`src/rtl/filt_ppd_mc.sv`:
```
// Multi-channel polyphase FIR decimator with one serial MAC.
// TDM samples go into per-channel circular delay lines. When a channel's
// phase counter wraps, one L-cycle MAC pass computes that channel's output.
// Coefficients are held in a register file that can be rewritten at runtime.
module filt_ppd_mc #(
  parameter int gp_idata_width    = 16,
  parameter int gp_coeff_width    = 16,
  parameter int gp_coeff_length   = 32,
  parameter int gp_max_decimation = 8,
  parameter int gp_channels       = 2,
  parameter logic [gp_coeff_length*gp_coeff_width-1:0] gp_coeff_init = '0,
  parameter int gp_odata_width    = gp_idata_width + gp_coeff_width + $clog2(gp_coeff_length)
) (
  input  logic                                        i_clk,
  input  logic                                        i_rst,
  input  logic                                        i_ena,
  input  logic [$clog2(gp_max_decimation+1)-1:0]      i_dec,
  input  logic                                        i_dec_ld,
  input  logic                                        i_valid,
  output logic                                        o_ready,
  input  logic signed [gp_idata_width-1:0]            i_data,
  input  logic                                        i_coeff_we,
  input  logic [$clog2(gp_coeff_length)-1:0]          i_coeff_addr,
  input  logic signed [gp_coeff_width-1:0]            i_coeff_data,
  output logic                                        o_valid,
  output logic [((gp_channels > 1) ? $clog2(gp_channels) : 1)-1:0] o_chan,
  output logic signed [gp_odata_width-1:0]            o_data,
  output logic                                        o_cerr
);

  localparam int W   = gp_idata_width;
  localparam int CW  = gp_coeff_width;
  localparam int L   = gp_coeff_length;
  localparam int C   = gp_channels;
  localparam int OW  = gp_odata_width;
  localparam int PW  = W + CW;
  localparam int AW  = $clog2(L);
  localparam int DW  = $clog2(gp_max_decimation + 1);
  localparam int CHW = (C > 1) ? $clog2(C) : 1;

  typedef enum logic [1:0] {ST_IDLE, ST_MAC, ST_DONE} state_t;

  // Decimation factor as loaded: 0 means 1, anything above the maximum clamps.
  function automatic logic [DW-1:0] clamp_dec(input logic [DW-1:0] d);
    if (d == '0) return DW'(1);
    if (d > DW'(gp_max_decimation)) return DW'(gp_max_decimation);
    return d;
  endfunction

  // Circular increment of a delay-line pointer over a depth of L.
  function automatic logic [AW-1:0] ptr_inc(input logic [AW-1:0] p);
    if (p == AW'(L - 1)) return '0;
    return p + AW'(1);
  endfunction

  // Channel counter increment modulo C.
  function automatic logic [CHW-1:0] chan_inc(input logic [CHW-1:0] c);
    if (c == CHW'(C - 1)) return '0;
    return c + CHW'(1);
  endfunction

  // Delay-line address of x[n-k] given the slot of x[n], modulo L.
  function automatic logic [AW-1:0] tap_addr(input logic [AW-1:0] base, input logic [AW-1:0] k);
    logic [AW:0] s;
    if (base >= k) s = {1'b0, base} - {1'b0, k};
    else           s = {1'b0, base} + (AW+1)'(L) - {1'b0, k};
    return s[AW-1:0];
  endfunction

  logic signed [W-1:0]  dline_q [C][L];
  logic [AW-1:0]        wptr_q  [C];
  logic [DW-1:0]        phase_q [C];
  logic [CHW-1:0]       chan_q;
  logic [DW-1:0]        dec_q;
  logic signed [CW-1:0] coef_q  [L];
  logic                 cerr_q;

  state_t               state_q, state_d;
  logic [AW-1:0]        tap_q;
  logic [AW-1:0]        base_q;
  logic [CHW-1:0]       mch_q;
  logic signed [OW-1:0] acc_q, acc_d;
  logic                 o_valid_q;
  logic [CHW-1:0]       o_chan_q;
  logic signed [OW-1:0] o_data_q;

  logic                 accept;
  logic                 dec_load;
  logic                 trig;
  logic                 last_tap;
  logic [DW-1:0]        dec_m1;
  logic [AW-1:0]        rd_addr;
  logic signed [W-1:0]  mac_x;
  logic signed [CW-1:0] mac_h;
  logic signed [PW-1:0] prod;

  assign o_ready  = (state_q == ST_IDLE) & i_ena & ~i_rst;
  assign accept   = i_valid & o_ready;
  assign dec_load = i_dec_ld & i_ena & (state_q == ST_IDLE);
  assign dec_m1   = dec_q - DW'(1);
  assign trig     = accept & ~i_dec_ld & (phase_q[chan_q] == dec_m1);
  assign last_tap = (tap_q == AW'(L - 1));

  assign rd_addr  = tap_addr(base_q, tap_q);
  assign mac_x    = dline_q[mch_q][rd_addr];
  assign mac_h    = coef_q[tap_q];
  assign prod     = PW'(mac_x) * PW'(mac_h);
  assign acc_d    = acc_q + OW'(prod);

  // Next-state logic: one MAC pass per trigger, then a single DONE cycle.
  always_comb begin
    state_d = state_q;
    case (state_q)
      ST_IDLE: if (trig) state_d = ST_MAC;
      ST_MAC:  if (last_tap) state_d = ST_DONE;
      ST_DONE: state_d = ST_IDLE;
      default: state_d = ST_IDLE;
    endcase
  end

  // FSM state register; i_ena low freezes it.
  always_ff @(posedge i_clk) begin
    if (i_rst)      state_q <= ST_IDLE;
    else if (i_ena) state_q <= state_d;
  end

  // Sample intake: delay-line writes, write pointers, channel and phase counters, M.
  always_ff @(posedge i_clk) begin
    if (i_rst) begin
      for (int c = 0; c < C; c++) begin
        wptr_q[c]  <= '0;
        phase_q[c] <= '0;
        for (int k = 0; k < L; k++) dline_q[c][k] <= '0;
      end
      chan_q <= '0;
      dec_q  <= DW'(1);
    end else begin
      if (accept) begin
        dline_q[chan_q][wptr_q[chan_q]] <= i_data;
        wptr_q[chan_q]                  <= ptr_inc(wptr_q[chan_q]);
      end
      if (dec_load) begin
        dec_q  <= clamp_dec(i_dec);
        chan_q <= '0;
        for (int c = 0; c < C; c++) phase_q[c] <= '0;
      end else if (accept) begin
        chan_q          <= chan_inc(chan_q);
        phase_q[chan_q] <= (phase_q[chan_q] == dec_m1) ? '0 : phase_q[chan_q] + DW'(1);
      end
    end
  end

  // Coefficient register file; writes outside IDLE are dropped and flagged.
  always_ff @(posedge i_clk) begin
    if (i_rst) begin
      for (int k = 0; k < L; k++) coef_q[k] <= gp_coeff_init[k*CW +: CW];
      cerr_q <= 1'b0;
    end else if (i_ena && i_coeff_we) begin
      if (state_q == ST_IDLE) coef_q[i_coeff_addr] <= i_coeff_data;
      else                    cerr_q <= 1'b1;
    end
  end

  // Serial MAC and output registers; the result lands as the FSM enters DONE,
  // so o_valid is high exactly for the DONE cycle.
  always_ff @(posedge i_clk) begin
    if (i_rst) begin
      tap_q     <= '0;
      base_q    <= '0;
      mch_q     <= '0;
      acc_q     <= '0;
      o_valid_q <= 1'b0;
      o_chan_q  <= '0;
      o_data_q  <= '0;
    end else if (i_ena) begin
      case (state_q)
        ST_IDLE: begin
          if (trig) begin
            mch_q  <= chan_q;
            base_q <= wptr_q[chan_q];
            tap_q  <= '0;
            acc_q  <= '0;
          end
        end
        ST_MAC: begin
          acc_q <= acc_d;
          tap_q <= tap_q + AW'(1);
          if (last_tap) begin
            o_data_q  <= acc_d;
            o_chan_q  <= mch_q;
            o_valid_q <= 1'b1;
          end
        end
        ST_DONE: o_valid_q <= 1'b0;
        default: o_valid_q <= 1'b0;
      endcase
    end
  end

  assign o_valid = o_valid_q;
  assign o_chan  = o_chan_q;
  assign o_data  = o_data_q;
  assign o_cerr  = cerr_q;

endmodule

```
`config.mk`:
```
export PLATFORM = ihp-sg13g2
export DESIGN_NAME = filt_ppd_mc
export DESIGN_NICKNAME = d
export VERILOG_FILES = /design/src/rtl/filt_ppd_mc.sv
export SDC_FILE = /design/constraint.sdc
export NUM_CORES = 2
export LEC_CHECK = 0
export ABC_AREA = 1
export BUFFER_PORTS_ARGS = -buffer_cell sg13g2_buf_2
export CORE_MARGIN = 20
export CORE_UTILIZATION = 29
export CTS_CLUSTER_SIZE = 6
export DETAILED_ROUTE_END_ITERATION = 16
export PLACE_DENSITY_LB_ADDON = 0.05
export SYNTH_ARGS = -nofsm -noshare
export SYNTH_HDL_FRONTEND = slang
export SYNTH_SLANG_ARGS = --single-unit
```
`constraint.sdc`:
```
create_clock -name i_clk -period 12.7 [get_ports i_clk]
set_input_delay 2.54 -clock i_clk [delete_from_list [all_inputs] [get_ports i_clk]]
set_output_delay 2.54 -clock i_clk [all_outputs]
set_load 0.01 [all_outputs]
```
== Yosys cells after proc, flatten, opt, wreduce, memory -nomap -nowiden ==
Memory sizes are Yosys's and may differ from the RTL's. A register that Yosys moved wholly into a read port is not among the register bits.
Index checks and enable logic that the tools add are counted.

* Bits in registers: 95
* Memories: 4
* Bits in latches: 0
* Output and inout port bits: 41
* RAM bits: 1554
* Bits in read-only memories: 0

* Bitwise gates (word level): 14
* Divide/modulo/power cells: 0
* Multiply operators: 1
* Reductions and logical operators: 16
* Equal/unequal tests: 6
* Shifts and indexed selects: 0
* $lt $le $gt $ge: 5
* Add/sub/neg operators: 9
* Mux-type cells: 78

{| class="wikitable"
|+ Memories
! name !! depth !! width !! rd ports !! clocked after memory_dff !! wr ports !! RTL line !! source
|-
| dline_q || 2 || 512 || 1 || 1 || 2 || 70 || <nowiki>logic signed [W-1:0] dline_q [C][L];</nowiki>
|-
| coef_q || 32 || 16 || 1 || 1 || 32 || 75 || <nowiki>logic signed [CW-1:0] coef_q [L];</nowiki>
|-
| wptr_q || 2 || 5 || 1 || 1 || 2 || 71 || <nowiki>logic [AW-1:0] wptr_q [C];</nowiki>
|-
| phase_q || 2 || 4 || 1 || 1 || 2 || 72 || <nowiki>logic [DW-1:0] phase_q [C];</nowiki>
|}

{| class="wikitable"
|+ Operators with widths
! kind !! number
|-
| two-way mux 512 bit || 3
|-
| OR reduction 512 bit || 1
|-
| binary-select mux 16 bit (select 5 bit) || 1
|-
| demux 16 bit (select 5 bit) || 1
|-
| case mux 37 bit (2 select lines) || 1
|-
| two-way mux 16 bit || 4
|-
| two-way mux 5 bit || 10
|-
| two-way mux 1 bit || 44
|-
| adder 37 x 32 -> 37 bit || 1
|-
| two-way mux 37 bit || 1
|-
| multiplier 16 x 16 -> 32 bit || 1
|-
| two-way mux 4 bit || 8
|-
| OR reduction 16 bit || 1
|-
| adder 5 x 1 -> 5 bit, second input constant || 3
|-
| AND reduction 3 bit || 5
|-
| >= comparator 6 bit, second input constant || 2
|-
| NOT 5 -> 6 bit || 2
|-
| equality test 5 bit, second input constant || 2
|-
| case mux 5 bit (2 select lines) || 1
|-
| subtractor 5 bit || 2
|-
| AND 1 bit || 7
|-
| less-than comparator 6 x 1 -> 1 bit, second input constant || 1
|-
| >= comparator 5 bit || 1
|-
| OR reduction 5 bit || 1
|-
| other kinds (19) || 25
|}

== Longest topological paths before layout ==
* Depth after elaboration: 10
* Gate-level depth with buffers: 69
* Gate-level depth less buffers: 64

== Least setup slack after synthesis ==
No wires, ideal clock.

* Path kind: in2out
* From: input port i_rst
* To: output port o_ready
* Stages on the path: 4
* Data required time: 10160 ps
* Path slack: 7293 ps
* Arrival time: 2867 ps
* Path buffers: 1
* Cells stage by stage: buf_1 inv_1 nand2_1 inv_1

* Word-level cells in the longest chain between the ends: 2

{| class="wikitable"
|+ Ends and longest elaborated chain
! what !! RTL line !! source
|-
| start, declared || 15 || <nowiki>input logic i_rst,</nowiki>
|-
| NOT 1 bit || 97 || <nowiki>assign o_ready = (state_q == ST_IDLE) & i_ena & ~i_rst;</nowiki>
|-
| AND 1 bit || 97 ||
|-
| end, declared || 20 || <nowiki>output logic o_ready,</nowiki>
|}

Every way passes these cells.

==> impl_metrics.env <==
export IMPL_outcome="finished, violations left"
export IMPL_violations="max-fanout violations"
export IMPL_remaining_drc_errors=0
export IMPL_pin_count=88
export IMPL_cpPeakStageDelay_ns=0.37
export IMPL_slew_viol_final=0
export IMPL_tap_cell_count=0
export IMPL_pwr_share_clk=0.438
export IMPL_place_area_um2=183000
export IMPL_synth_ff_latch_count=1656
export IMPL_die_area_um2=669000
export IMPL_finalClockSkew_ns=0.0307
export IMPL_combPwrFrac=0.073
export IMPL_fin_area_um2=201000
export IMPL_cts_made_buffers=345
export IMPL_cp_num_cells=58
export IMPL_clock_path_buffers=4
export IMPL_rsz0062_at_grt="no"
export IMPL_place_congestion=0.465
export IMPL_ctsResizeCount=0
export IMPL_period_share=0.573
export IMPL_grt_usage=0.0894
export IMPL_cts_root_buf="buf_16"
export IMPL_ant_nets=0
export IMPL_cp_common_cell="nand2_2"
export IMPL_htreeDepth=6
export IMPL_layout_common_cells="2803 x nand2_1, 2200 x o21ai_1, 1656 x dfrbpq_1, 1656 x tiehi, 1224 x buf_1"
export IMPL_rr_worst_depth=58
export IMPL_clk_pin_slew_ns=0.02
export IMPL_power_density_nw_per_um2=73.6
export IMPL_fmax_ghz=0.137
export IMPL_yosysUniqueCellTypes=38
export IMPL_wl_per_cell_um=33.8
export IMPL_place_hpwl_um=378000
export IMPL_final_layout_size_suffix_gt1_frac=0.0446
export IMPL_vias=81800
export IMPL_peakVddDrop_mv=4.65
export IMPL_r2r_slack_ns=5.42
export IMPL_start_kind="flop"
export IMPL_p_switching_mw=2.84
export IMPL_netSwitchingFraction=0.192
export IMPL_tns_ns=0
export IMPL_routed_wl_um=479000
export IMPL_fillers=40200
export IMPL_worst_pin_slew_ns=1.37
export IMPL_critPathMaxFanout=8
export IMPL_intPower_mw=11.9
export IMPL_cts_setup_buffers=0
export IMPL_syn_inst=11900
export IMPL_endpoint_kind="flop"
export IMPL_cts_hold_buf=0
export IMPL_drv_fanout=4
export IMPL_overflow=0
export IMPL_die_y_um=818
export IMPL_drv_cap=0
export IMPL_grt_pass1_wl_um=686000
export IMPL_hold_path_class="reg2reg"
export IMPL_mostFrequentLayoutCell="nand2_1"
export IMPL_num_nets_final=14200
export IMPL_p_leak_nw=25900
export IMPL_viasPerCell=5.77
export IMPL_cp_top_family="simple AND/OR/NAND/NOR gates"
export IMPL_row_count=205
export IMPL_crit_path_end="acc_q[36]$_SDFFE_PP0P_"
export IMPL_synth_avg_cell_area_um2=14.7
export IMPL_setup_viol_count_final=0
export IMPL_finalHoldViolCount=0
export IMPL_total_power_mw=14.8
export IMPL_synth_seq_area_share=0.463
export IMPL_min_period_ns=7.28
export IMPL_ys_warnings_count=1
export IMPL_worst_path_buf_inv=11
export IMPL_clock_latency_ns=0.50
export IMPL_antenna_found_initial=6
export IMPL_tritoncts="built"
export IMPL_required_ns=13.05
export IMPL_start_util=0.291
export IMPL_fp_dieW_um=818
export IMPL_crit_type="reg2reg"
export IMPL_slowest_stage="nand2_1"
export IMPL_drt_iter0_drc=3571
export IMPL_dr_pass1_iters=5
export IMPL_io_buffer_count=87
export IMPL_area_growth_pct=14.6
export IMPL_p_seq_frac=0.489
export IMPL_fp_coreArea_um2=602000
export IMPL_grt_pass1_vias=84300
export IMPL_cp_arrival_ns=7.63
export IMPL_r2r_end="acc_q[36]$_SDFFE_PP0P_"
export IMPL_grt_max_degree=17
export IMPL_max_slew_margin=0.452
export IMPL_cts_sink_count=1656
export IMPL_synth_area_um2=175000
-- through the flow --
step	cells	utilization	hold WS, ns	setup WS [ns]
global route	14200	0.334	0.292	4.51
global placement	13800	0.304	0.275	5.33
detailed placement	13800	0.304	0.278	5.23
finish	14200	0.334	0.282	5.42
floorplan	13600	-	0.266	7.29
CTS	14200	0.334	0.286	5.24
-- logic make-up after synthesis --
kind of cell / after synthesis / synth area share
other cells: 1 / 0.0000414
buf+inv: 1596 / 0.0948
xor+xnor: 669 / 0.0554
flops: 1656 / 0.463
compound gates: 3319 / 0.176
mux: 31 / 0.00321
simple gates: 4637 / 0.208
-- metal layers --
| metal | track usage | vias up | part of all wire | wire (µm) |
|---|---|---|---|---|
| Metal4 | 0.00128 | 15 | 0.020 | 9390 |
| Metal2 | 0.213 | 37900 | 0.53 | 252000 |
| Metal1 | - | 42800 | - | - |
| Metal5 | 0 | - | 0.00015 | 70 |
| Metal3 | 0.149 | 1076 | 0.45 | 217000 |
-- Yosys cell counts, drive strengths merged --
library cell,number,area [µm²]
a21o,155,1970
a21oi,931,8480
a221oi,10,145
a22oi,23,250
and2,92,835
and3,1,12.7
buf,1083,13700
dfrbpq,1656,81100
dlygate4sd2,1,14.5
inv,512,2880
mux2,31,562
nand2,2898,21400
nand2b,223,2060
nand3,431,3910
nand3b,8,102
nand4,1,10.9
nor2,420,3100
nor2b,538,4910
nor3,9,81.6
o21ai,2200,20000
or2,16,147
tiehi,1,7.26
xnor2,355,5150
xor2,314,4560
-- state kept, by name, indices dropped and copies added, names as in the netlist, named ones only --
name,cells
acc_q,37
o_data,37
dec_q,4
state_q,2
o_chan,1
mch_q,1
coef_q,512
tap_q,5
o_valid,1
dline_q,1024
o_cerr,1
phase_q,8
chan_q,1
base_q,5
wptr_q,10
-- power by group through the flow --
stage	clock, mW	combinational, mW	sequential (mW)
2_1_floorplan	0	0.832	7.27
4_1_cts	6.52	1.10	7.23
6_report	6.48	1.08	7.23
5_1_grt	6.75	1.22	7.24
3_5_place_dp	0	1.10	7.29
3_3_place_gp	0	1.10	7.29
-- worst min-delay path: stages, from the launching register on --
cell and delay (ns):
dfrbpq_1 0.17, nand2_1 0.04, o21ai_1 0.04
-- worst min-delay path by stage --
stage	from	depth (start not counted)	to	slack, ns
floorplan	coef_q[0][2]$_SDFFCE_PN0P_	2	coef_q[0][2]$_SDFFCE_PN0P_	0.27
global placement	dline_q[0][228]$_SDFFCE_PN0P_	2	dline_q[0][228]$_SDFFCE_PN0P_	0.27
detailed placement	dline_q[0][69]$_SDFFCE_PN0P_	2	dline_q[0][69]$_SDFFCE_PN0P_	0.28
CTS	dline_q[0][228]$_SDFFCE_PN0P_	2	dline_q[0][228]$_SDFFCE_PN0P_	0.29
global route	coef_q[3][1]$_SDFFCE_PN0P_	2	coef_q[3][1]$_SDFFCE_PN0P_	0.29
finish	dline_q[0][495]$_SDFFCE_PN0P_	2	dline_q[0][495]$_SDFFCE_PN0P_	0.28
-- area by class of cell --
type | count | area [µm²] | area share
timing repair buffer | 1311 | 9670 | 0.0481
clock buffer | 389 | 17600 | 0.0878
antenna | 1 | 5.44 | 0.0000271
multi-input combinational | 8656 | 77600 | 0.386
tie | 1656 | 12000 | 0.0598
sequential | 1656 | 81100 | 0.404
inverter | 512 | 2880 | 0.0144
(Power assumes the default switching activity.)
